File: src/rtl/y86_execute_stage_pkg.sv
// Shared definitions for the Y86-64 execute stage: datapath width, icode and
// ifun encodings, ALU function enum and condition-code bit positions.
package y86_execute_stage_pkg;

  localparam int unsigned DATA_WID  = 64;
  // Stack-pointer adjustment; 8 bytes regardless of datapath width.
  localparam int unsigned STACK_ADJ = 8;

  // Instruction codes.
  localparam logic [3:0] _HALT   = 4'h0;
  localparam logic [3:0] _NOP    = 4'h1;
  localparam logic [3:0] _CMOVXX = 4'h2;
  localparam logic [3:0] _IRMOV  = 4'h3;
  localparam logic [3:0] _RMMOV  = 4'h4;
  localparam logic [3:0] _MRMOV  = 4'h5;
  localparam logic [3:0] _OP     = 4'h6;
  localparam logic [3:0] _JXX    = 4'h7;
  localparam logic [3:0] _CALL   = 4'h8;
  localparam logic [3:0] _RET    = 4'h9;
  localparam logic [3:0] _PUSH   = 4'hA;
  localparam logic [3:0] _POP    = 4'hB;

  // OP function codes.
  localparam logic [3:0] _Add = 4'h0;
  localparam logic [3:0] _Sub = 4'h1;
  localparam logic [3:0] _And = 4'h2;
  localparam logic [3:0] _Xor = 4'h3;

  // Condition selectors for CMOVXX / JXX.
  localparam logic [3:0] NonCond = 4'h0;
  localparam logic [3:0] REL_LE  = 4'h1;
  localparam logic [3:0] REL_L   = 4'h2;
  localparam logic [3:0] REL_E   = 4'h3;
  localparam logic [3:0] REL_NE  = 4'h4;
  localparam logic [3:0] REL_GE  = 4'h5;
  localparam logic [3:0] REL_G   = 4'h6;

  // Condition-code bit indices.
  localparam int unsigned CC_ZF = 0;
  localparam int unsigned CC_SF = 1;
  localparam int unsigned CC_OF = 2;
  localparam int unsigned CC_CF = 3;

  typedef enum logic [1:0] {
    AluAdd = 2'd0,
    AluSub = 2'd1,
    AluAnd = 2'd2,
    AluXor = 2'd3
  } alu_fun_e;

endpackage

File: src/rtl/y86_alu_core.sv
// Combinational Y86 ALU: result = B op A for Add/Sub/And/Xor, plus flags.
// Ports:
//   alu_a_i, alu_b_i  operands (Sub computes B minus A)
//   alu_fun_i         2-bit function select
//   result_o          ALU result, modulo 2^DATA_WID
//   zf_o, sf_o, of_o  zero / sign / signed-overflow flags
//   cf_o              carry (Add) or borrow (Sub); only built with ALU_CARRY_EN,
//                     otherwise tied to 0
module y86_alu_core #(
  parameter int unsigned DATA_WID = y86_execute_stage_pkg::DATA_WID
) (
  input  logic [DATA_WID-1:0]                   alu_a_i,
  input  logic [DATA_WID-1:0]                   alu_b_i,
  input  y86_execute_stage_pkg::alu_fun_e       alu_fun_i,
  output logic [DATA_WID-1:0]                   result_o,
  output logic                                  zf_o,
  output logic                                  sf_o,
  output logic                                  of_o,
  output logic                                  cf_o
);
  import y86_execute_stage_pkg::*;

  logic [DATA_WID-1:0] add_res;
  logic                a_neg, b_neg, r_neg;

`ifdef ALU_CARRY_EN
  // One extra bit on the adder exposes the carry-out.
  logic [DATA_WID:0] sum_ext;
  assign sum_ext = {1'b0, alu_b_i} + {1'b0, alu_a_i};
  assign add_res = sum_ext[DATA_WID-1:0];

  always_comb begin
    cf_o = 1'b0;
    case (alu_fun_i)
      AluAdd:  cf_o = sum_ext[DATA_WID];
      AluSub:  cf_o = (alu_b_i < alu_a_i);
      default: cf_o = 1'b0;
    endcase
  end
`else
  assign add_res = alu_b_i + alu_a_i;
  assign cf_o    = 1'b0;
`endif

  always_comb begin
    result_o = '0;
    case (alu_fun_i)
      AluAdd:  result_o = add_res;
      AluSub:  result_o = alu_b_i - alu_a_i;
      AluAnd:  result_o = alu_b_i & alu_a_i;
      default: result_o = alu_b_i ^ alu_a_i;
    endcase
  end

  assign a_neg = alu_a_i[DATA_WID-1];
  assign b_neg = alu_b_i[DATA_WID-1];
  assign r_neg = result_o[DATA_WID-1];

  assign zf_o = (result_o == '0);
  assign sf_o = r_neg;

  always_comb begin
    of_o = 1'b0;
    case (alu_fun_i)
      AluAdd:  of_o = (a_neg == b_neg) && (r_neg != a_neg);
      // B - A overflows when the operands differ in sign and the result
      // sign departs from the minuend B.
      AluSub:  of_o = (a_neg != b_neg) && (r_neg != b_neg);
      default: of_o = 1'b0;
    endcase
  end

endmodule

File: src/rtl/y86_execute_stage.sv
// Y86-64 execute stage: ALU operand muxes, ALU function decode, condition
// code register and branch/cmov condition evaluation.
// Ports:
//   clk, rst_n         clock; asynchronous active-low reset (clears cc)
//   icode, ifun        instruction and function codes from decode
//   valA, valB, valC   register operands and instruction constant
//   valE               ALU result, combinational
//   cc                 registered flags {CF, OF, SF, ZF}; updated on OP only
//   cnd                condition from registered cc, combinational
// Optional feature: define ALU_CARRY_EN to build the carry/borrow flag into
// cc[3]; without it cc[3] is constant 0. cnd never looks at CF.
module y86_execute_stage #(
  parameter int unsigned DATA_WID = y86_execute_stage_pkg::DATA_WID
) (
  input  logic                clk,
  input  logic                rst_n,
  input  logic [3:0]          icode,
  input  logic [3:0]          ifun,
  input  logic [DATA_WID-1:0] valA,
  input  logic [DATA_WID-1:0] valB,
  input  logic [DATA_WID-1:0] valC,
  output logic [DATA_WID-1:0] valE,
  output logic [3:0]          cc,
  output logic                cnd
);
  import y86_execute_stage_pkg::*;

  localparam logic [DATA_WID-1:0] StackStep = DATA_WID'(STACK_ADJ);

  logic [DATA_WID-1:0] alu_a, alu_b;
  alu_fun_e            alu_fun;
  logic                set_cc;
  logic                alu_zf, alu_sf, alu_of, alu_cf;
  logic [3:0]          cc_d, cc_q;
  logic                sf_xor_of;

  always_comb begin
    alu_a = '0;
    case (icode)
      _CMOVXX, _OP:          alu_a = valA;
      _IRMOV, _RMMOV, _MRMOV: alu_a = valC;
      _CALL, _PUSH:          alu_a = '0 - StackStep;
      _RET, _POP:            alu_a = StackStep;
      default:               alu_a = '0;
    endcase
  end

  always_comb begin
    alu_b = '0;
    case (icode)
      _RMMOV, _MRMOV, _OP, _CALL, _RET, _PUSH, _POP: alu_b = valB;
      default:                                       alu_b = '0;
    endcase
  end

  // ifun[3:2] is ignored when selecting the OP function.
  assign alu_fun = (icode == _OP) ? alu_fun_e'(ifun[1:0]) : AluAdd;
  assign set_cc  = (icode == _OP);

  y86_alu_core #(
    .DATA_WID (DATA_WID)
  ) u_alu_core (
    .alu_a_i   (alu_a),
    .alu_b_i   (alu_b),
    .alu_fun_i (alu_fun),
    .result_o  (valE),
    .zf_o      (alu_zf),
    .sf_o      (alu_sf),
    .of_o      (alu_of),
    .cf_o      (alu_cf)
  );

  always_comb begin
    cc_d        = '0;
    cc_d[CC_ZF] = alu_zf;
    cc_d[CC_SF] = alu_sf;
    cc_d[CC_OF] = alu_of;
    cc_d[CC_CF] = alu_cf;
  end

  always_ff @(posedge clk or negedge rst_n) begin
    if (!rst_n) begin
      cc_q <= '0;
    end else if (set_cc) begin
      cc_q <= cc_d;
    end
  end

  assign cc = cc_q;

  assign sf_xor_of = cc_q[CC_SF] ^ cc_q[CC_OF];

  always_comb begin
    cnd = 1'b0;
    case (ifun)
      NonCond: cnd = 1'b1;
      REL_LE:  cnd = sf_xor_of | cc_q[CC_ZF];
      REL_L:   cnd = sf_xor_of;
      REL_E:   cnd = cc_q[CC_ZF];
      REL_NE:  cnd = ~cc_q[CC_ZF];
      REL_GE:  cnd = ~sf_xor_of;
      REL_G:   cnd = ~sf_xor_of & ~cc_q[CC_ZF];
      default: cnd = 1'b0;
    endcase
  end

endmodule

File: config.mk
export PLATFORM = ihp-sg13g2
export DESIGN_NAME = y86_execute_stage
export DESIGN_NICKNAME = d
export VERILOG_FILES = /design/src/rtl/y86_execute_stage_pkg.sv /design/src/rtl/y86_alu_core.sv /design/src/rtl/y86_execute_stage.sv
export SDC_FILE = /design/constraint.sdc
export NUM_CORES = 1
export LEC_CHECK = 0
export ABC_AREA = 1
export BUFFER_PORTS_ARGS = -buffer_cell sg13g2_buf_2
export CAP_MARGIN = 20
export CORE_MARGIN = 30
export CORE_UTILIZATION = 61
export DETAILED_ROUTE_END_ITERATION = 16
export PLACE_DENSITY = 0.88
export SLEW_MARGIN = 40
export SYNTH_ARGS = -nofsm -noshare
export SYNTH_HDL_FRONTEND = slang
export SYNTH_SLANG_ARGS = --single-unit
File: constraint.sdc
create_clock -name clk -period 12 [get_ports clk]
set_input_delay 0 -clock clk [delete_from_list [all_inputs] [get_ports clk]]
set_output_delay 0 -clock clk [all_outputs]
set_load 0.01 [all_outputs]
**Yosys cells after proc, flatten, opt, wreduce, memory -nomap -nowiden**

Index checks and enable logic that the tools add are counted.

- Register bits: 3
- Input port bits: 202
- Output and inout port bits: 69

- Mux-type cells: 6
- Add/sub/neg operators: 2
- Eq/ne operators: 21
- Reduce and logical (&&, ||, !) cells: 10
- Bitwise logic cells: 7

Operators by type and width:

| kind | number |
|---|---|
| $pmux W64 S4 | 1 |
| $pmux W64 S3 | 1 |
| $add A64 B64 Y64 | 1 |
| $and A64 B64 Y64 | 1 |
| $logic_not A64 Y1 | 1 |
| $mux W64 | 1 |
| $sub A64 B64 Y64 | 1 |
| $xor A64 B64 Y64 | 1 |
| $eq A4 B3 Y1 const B | 6 |
| $eq A4 B2 Y1 const B | 4 |
| $eq A4 B4 Y1 const B | 4 |
| $pmux W1 S7 | 1 |
| $reduce_or A7 Y1 | 1 |
| $reduce_or A2 Y1 | 3 |
| $eq A4 B1 Y1 const B | 1 |
| $logic_not A4 Y1 | 1 |
| $ne A1 B1 Y1 | 3 |
| $reduce_or A3 Y1 | 1 |
| $eq A2 B1 Y1 const B | 1 |
| $eq A2 B2 Y1 const B | 1 |
| $logic_and A1 B1 Y1 | 2 |
| $logic_not A2 Y1 | 1 |
| $mux W2 | 1 |
| $not A1 Y1 | 2 |
| 5 further kinds | 5 |

**Depth between registers and ports, before layout**

- Depth after elaboration: 8
- Gate-level depth with buffers: 73

**By module**

From an unflattened synthesis, not the netlist that was laid out.

- Cells, all modules: 1750
- Area, all modules: 15177.3 sq um

Modules (own cells, without submodules):

| module | cells an instance | instances | sequential area each (sq um) | area an instance (sq um) |
|---|---|---|---|---|
| y86_alu_core | 1425 | 1 | 0.0 | 11984.0 |
| y86_execute_stage | 325 | 1 | 196.0 | 3193.3 |

**Worst setup path before layout**

OpenSTA, ideal clock, no wires.

- Kind: input-to-reg
- Start point: input port icode[2]
- End point: register cc_q[0] (netlist: cc[0])
- Stages: 57
- Slack: 7.470 ns
- Arrival: 4.413 ns
- Library setup time: 0.117 ns
- Path buffers: 4
- Path through: buf_16 > inv_8 > nand2_2 > nand2_2 > buf_8 > nor2b_1 > nor2b_2 > buf_8 > nand3_1 > nor2_2 > nand3_1 > nor2_2 > nand3_1 > nand3b_1 > nor2_2 > nand4_1 > nor2b_2 > nand2_2 > [21 not listed] > nor2_2 > xnor2_1 > nor2_2 > nand2b_2 > nor2_1 > a221oi_1 > nand2_2 > nand2_2 > nand2_2 > nor2_1 > o21ai_1 > nor2_1 > nand2_1 > nor3_1 > nand3_1 > nor2_2 > nand2_2 > nand2_2

- Cells in the longest elaborated chain, start to end: 6
- Elaborated cells on any way between the ends: 26

Ends and longest elaborated chain:

| what | RTL line | source |
|---|---|---|
| from (decl) | y86_execute_stage.sv:17 | `input logic [3:0] icode,` |
| $eq A4 B3 Y1, or another cell as far along | y86_execute_stage.sv:39, y86_execute_stage.sv:50 |  |
| $reduce_or A3 Y1, or another cell as far along | y86_execute_stage.sv:39 | `case (icode)` |
| $pmux W64 S4 or $mux W64 (tied branches) | y86_execute_stage.sv:39, y86_execute_stage.sv:50 |  |
| $sub A64 B64 Y64, or another cell as far along | y86_alu_core.sv:49 | `AluSub: result_o = alu_b_i - alu_a_i;` |
| $pmux W64 S3 * | y86_alu_core.sv:47 | `case (alu_fun_i)` |
| named net valE[59] | y86_execute_stage.sv:22 | `output logic [DATA_WID-1:0] valE,` |
| $logic_not A64 Y1 * | y86_alu_core.sv:59 | `assign zf_o = (result_o == '0);` |
| to (signal assigned) | y86_execute_stage.sv:83 | `cc_q <= '0;` |
| to (signal assigned) | y86_execute_stage.sv:85 | `cc_q <= cc_d;` |
| to (decl) | y86_execute_stage.sv:34 | `logic [3:0] cc_d, cc_q;` |

The timed path passes the listed nets; every way through them passes the cells marked *.
A chain may end at the register's enable or synchronous reset.

**Worst setup path after layout**

- Start point: input port icode[1]
- End point: output port valE[62]

- Cells in the longest elaborated chain, start to end: 5
- Elaborated cells on any way between the ends: 25

Ends and longest elaborated chain:

| what | RTL line |
|---|---|
| $eq A4 B3 Y1, or another cell as far along | y86_execute_stage.sv:39, y86_execute_stage.sv:50 |
| $reduce_or A3 Y1, or another cell as far along | y86_execute_stage.sv:39 |
| $pmux W64 S4 or $mux W64 (tied branches) | y86_execute_stage.sv:39, y86_execute_stage.sv:50 |
| $sub A64 B64 Y64, or another cell as far along | y86_alu_core.sv:49 |
| $pmux W64 S3 * | y86_alu_core.sv:47 |
| to (decl) | y86_execute_stage.sv:22 |

Every way passes the cells marked *; elsewhere a longest branch is shown, timed or not.

==> out/summary.md <==
For the last weighted congestion value of the routability-driven placer, the log shows 0.6195. The worst ir drop on vdd is 0.0008881 V, and the final period utilization is 48.71%. After synthesis, the cell types taking the most area are sg13g2_nand2_1 18%, sg13g2_nor2_1 11%, sg13g2_xnor2_1 8.2%. The area overhead of the layout relative to synthesis is 10.09%, and the number of I/O pins is 271. Portion of total power attributed to combinational logic: 88.3%.

In the final design database the tool counted 2,091 nets. The die is 217.1 um wide. The tools report the level count of the clock H-tree as 1. The hold violation count in the final report was 0. Leftover overflow at the end of global routing: 0. The wire length on Metal2 came out at 21.93 mm.

After detailed routing, the number of remaining DRC violations is 0. Net switching is 54.97% of the power. The wire length per cell after detailed routing works out to 24.41 um. The utilization after layout is 68.35%, and the number of design-rule violations left by the first detailed-router iteration is 930. The count of nets left with antenna violations once routing finished came out at 0. The data arrival time at the worst-slack endpoint was 5.85 ns. After layout, the minimum clock period comes to 5.845 ns. The tightest min-delay check is of the in2async type. In this run, synthesis produced a sequential element count of 3. For the number of detailed-route iterations in the first pass, the log shows 5.

The clock drives 3 sinks. The mapped netlist covers 15,060 um^2. For the total Metal3 wirelength after detailed routing, the log shows 20.70 mm. The register with the most flip-flops in the layout has 3 of them.

The logs give 0.12 ns for the clock network latency to the later pin of the worst-skew pair and 41 for the number of placement rows. The tools report the core region area as 24,250 um^2. Along the worst path, the maximum fanout reaches 8. Cell internal power was estimated by the tool at 0.1537 mW.

The areal power density over the cells is 20.67 nW/um^2. The tools report the quantity of gates resized following cts as 0. The tools report the buffer cell driving the clock tree root as sg13g2_buf_8. For this run, the register share of the synthesized area comes to 0.9761%. In the global route stage, overall resource usage came out at 12.35%.

Achievable clock frequency: 0.1711 GHz. The most used flip-flop cell after synthesis is sg13g2_dfrbpq_1. The stage delay of the slowest cell on the critical path was 0.39 ns; the total of buffers placed on input and output ports was 269. The slew at the pin with the worst max-slew slack is 0.4974 ns, and the number of pins exceeding their max-slew limit in the final report is 0.

The share of the synthesized area in the top cell type came out at 17.64%. The largest individual stage delay along the critical path comes from the cell sg13g2_nand4_1. The vias after detailed routing came out at 11.51k. The HPWL after detailed placement is 40.83 mm. Summed over all cells, the static leakage comes to 561.0 nW. Setup violations remaining at the end of the flow were counted as 0. Headroom to the max-slew limit came out at 80.16%. The tools report the relative contribution of sequential cells to total power as 4.8%.

The number of buffers and inverters on the critical path is 7. The inserted tap cell count was 0. Setup repair after global routing left no endpoint under its margin. After synthesis, the most frequently instantiated cells are 366 x sg13g2_nand2_1, 224 x sg13g2_nor2_1, 210 x sg13g2_inv_1, 105 x sg13g2_nand3_1, 91 x sg13g2_a21oi_1. Clock-pin slew was measured on the worst setup and hold paths at 0.02 ns. The number of nets handed over by synthesis was 1,842. The longest clock path from root to sink contains 2 buffers. Power spent charging and discharging nets: 0.1883 mW. In the synthesized netlist, the number of instances is 1,640. The endpoint required time on the critical path is 12.00 ns. Among cell families on the critical path, the largest total delay comes from simple AND/OR/NAND/NOR gates. The share of post-route cells with drive strength above 1 was 19.70%. The die covers 47,140 um^2. For the sum of negative setup slack, the log shows 0 ns. The worst setup path is captured at an output pin. The cell type with the highest occurrence count on the critical path is sg13g2_nand2_1. Yosys instantiated no cell more often than sg13g2_nand2_1. The logs give 1 for the number of warnings reported in the yosys synthesis log and 3.428 mm for the total length of routed Metal4 wires. The setup path with the least slack is of type in2out.

The overall die height came out at 217.1 um. The worst setup path is launched from a primary input. TritonCTS built the clock tree. For the pin count of the biggest net entering global routing, the log shows 9.

For the TritonCTS buffer count, the log shows 3. The number of standard cells in the final layout excluding fillers is 1,888. The number of max-fanout violations in the final report is 0. The number of distinct library cells after synthesis is 39.

After detailed routing, the number of vias per cell comes to 6.099. The clock network accounts for 7.0% of the total power. Across the run, the number of max-cap violations was 0.

Post-CTS setup repair buffer count: 0. The via count of the first global-routing pass was 10.68k. The largest total area in the synthesized netlist belongs to sg13g2_nand2_1. The effective utilization at floorplan came out at 62.09%.

The flow ran to the end, and the final reports show no timing, DRC or antenna violations. Between clock sinks in the finished design, the worst skew comes to 0 ns. Once placement completed, the tool counted placed cells totaling 1,884. The initial antenna violation count came out at 0.

The wire length of the first global-routing pass is 70.29 mm. The repair_antennas step left the layout with diodes totalling 0. In this run, post-CTS hold repair placed 0 buffers. The sum of routed wire length over all layers came out at 46.09 mm. Averaged over all synthesized cells, the footprint is 9.182 um^2.
per-stage QoR:
| stage | hold slack (ns) | cell area [um^2] | power [mW] | worst slack [ns] |
|---|---|---|---|---|
| 2_1_floorplan | 0.03930 | 15060 | 0.2284 | 7.470 |
| 5_1_grt | 0.06794 | 16580 | 0.3729 | 5.453 |
| 3_5_place_dp | 0.1693 | 16500 | 0.3136 | 6.169 |
| 4_1_cts | 0.06442 | 16580 | 0.3384 | 6.238 |
| 3_3_place_gp | 0.1683 | 16500 | 0.3042 | 6.411 |
| 6_report | 0.06654 | 16580 | 0.3426 | 6.155 |
power groups by stage:
| stage | sequential, mW | clock, mW | combinational, mW |
|---|---|---|---|
| 2_1_floorplan | 0.0165 | 0 | 0.212 |
| 3_3_place_gp | 0.0164 | 0 | 0.288 |
| 3_5_place_dp | 0.0164 | 0 | 0.297 |
| 4_1_cts | 0.0163 | 0.0237 | 0.298 |
| 5_1_grt | 0.0165 | 0.0246 | 0.332 |
| 6_report | 0.0164 | 0.0238 | 0.302 |
cells in the final DEF (no fill, tap or decap):
| cell type | synthesis | layout |
|---|---|---|
| sg13g2_xnor2_1 | 85 | 85 |
| sg13g2_inv_2 | 15 | 15 |
| sg13g2_nand2b_2 | 5 | 5 |
| sg13g2_nand2_2 | 42 | 42 |
| sg13g2_dfrbpq_1 | 3 | 3 |
| sg13g2_nor4_1 | 5 | 5 |
| sg13g2_nand3b_1 | 5 | 5 |
| sg13g2_nor4_2 | 1 | 1 |
| sg13g2_a221oi_1 | 58 | 58 |
| sg13g2_a21oi_2 | 1 | 1 |
| sg13g2_buf_1 | 51 | 70 |
| sg13g2_a21o_1 | 8 | 8 |
| sg13g2_buf_8 | 26 | 3 |
| sg13g2_inv_1 | 210 | 211 |
| sg13g2_or4_1 | 1 | 1 |
| sg13g2_o21ai_1 | 74 | 74 |
| sg13g2_and3_1 | 2 | 2 |
| sg13g2_nor3_2 | 4 | 4 |
| sg13g2_tielo | 1 | 1 |
| sg13g2_xor2_1 | 17 | 17 |
| sg13g2_nand3_1 | 105 | 105 |
| sg13g2_nor2b_1 | 59 | 59 |
| sg13g2_nor2_2 | 20 | 20 |
| sg13g2_nor2b_2 | 9 | 9 |
| sg13g2_a22oi_1 | 49 | 49 |
| sg13g2_nor2_1 | 224 | 224 |
| sg13g2_inv_8 | 1 | 1 |
| sg13g2_a21oi_1 | 91 | 91 |
| sg13g2_and2_1 | 9 | 9 |
| sg13g2_nand2b_1 | 50 | 50 |
| sg13g2_buf_2 | 3 | 269 |
| sg13g2_inv_4 | 2 | 2 |
| sg13g2_or2_1 | 1 | 1 |
| sg13g2_nand4_1 | 9 | 9 |
| sg13g2_nor3_1 | 13 | 13 |
| sg13g2_nand2_1 | 366 | 366 |
path summary, 6_finish.rpt:
kind | start | to | slack [ns] | cells after the start
setup / recovery | icode[1] | valE[62] | 6.15 | 70
min in group clk | ifun[3] | cnd | 0.17 | 3
max in group asynchronous | rst_n | cc[1]$_DFFE_PN0P_ | 11.91 | 1
hold reg to reg | cc[0]$_DFFE_PN0P_ | cc[0]$_DFFE_PN0P_ | 0.36 | 2
hold / removal | rst_n | cc[0]$_DFFE_PN0P_ | 0.07 | 1
setup reg to reg | cc[1]$_DFFE_PN0P_ | cc[1]$_DFFE_PN0P_ | 11.53 | 2
worst reg2reg max path: stages (launching register included):
cell and delay (ns):
sg13g2_dfrbpq_1 0.21, sg13g2_nor2_1 0.06, sg13g2_a21oi_1 0.07
layout make-up:
class,count,area (um^2)
fillers,1375,7675
multi-input cells,1313,12110
flip-flops and latches,3,147.0
clock buffers,3,70.76
tie cells,1,7.258
clock inverters,1,5.443
inverters,228,1292
repair buffers,339,2948
per-layer routing:
layer	track usage (%)	part of all wire (%)
Metal4	0.3194	7.4
Metal5	0	0.074
Metal2	30.50	48
Metal3	19.72	45
cells by family (layout without fill, tap and decap cells):
logic type / after synthesis / in the layout / share of synthesized area [%]
flip-flops: 3 / 3 / 0.9761
AND/OR/NAND/NOR: 930 / 930 / 50.72
other: 1 / 1 / 0.04820
buffers and inverters: 323 / 571 / 18.58
XOR/XNOR: 102 / 102 / 9.834
AO/OA/AOI/OAI: 281 / 281 / 19.84
Note: power is estimated with default switching activity, not from simulation.
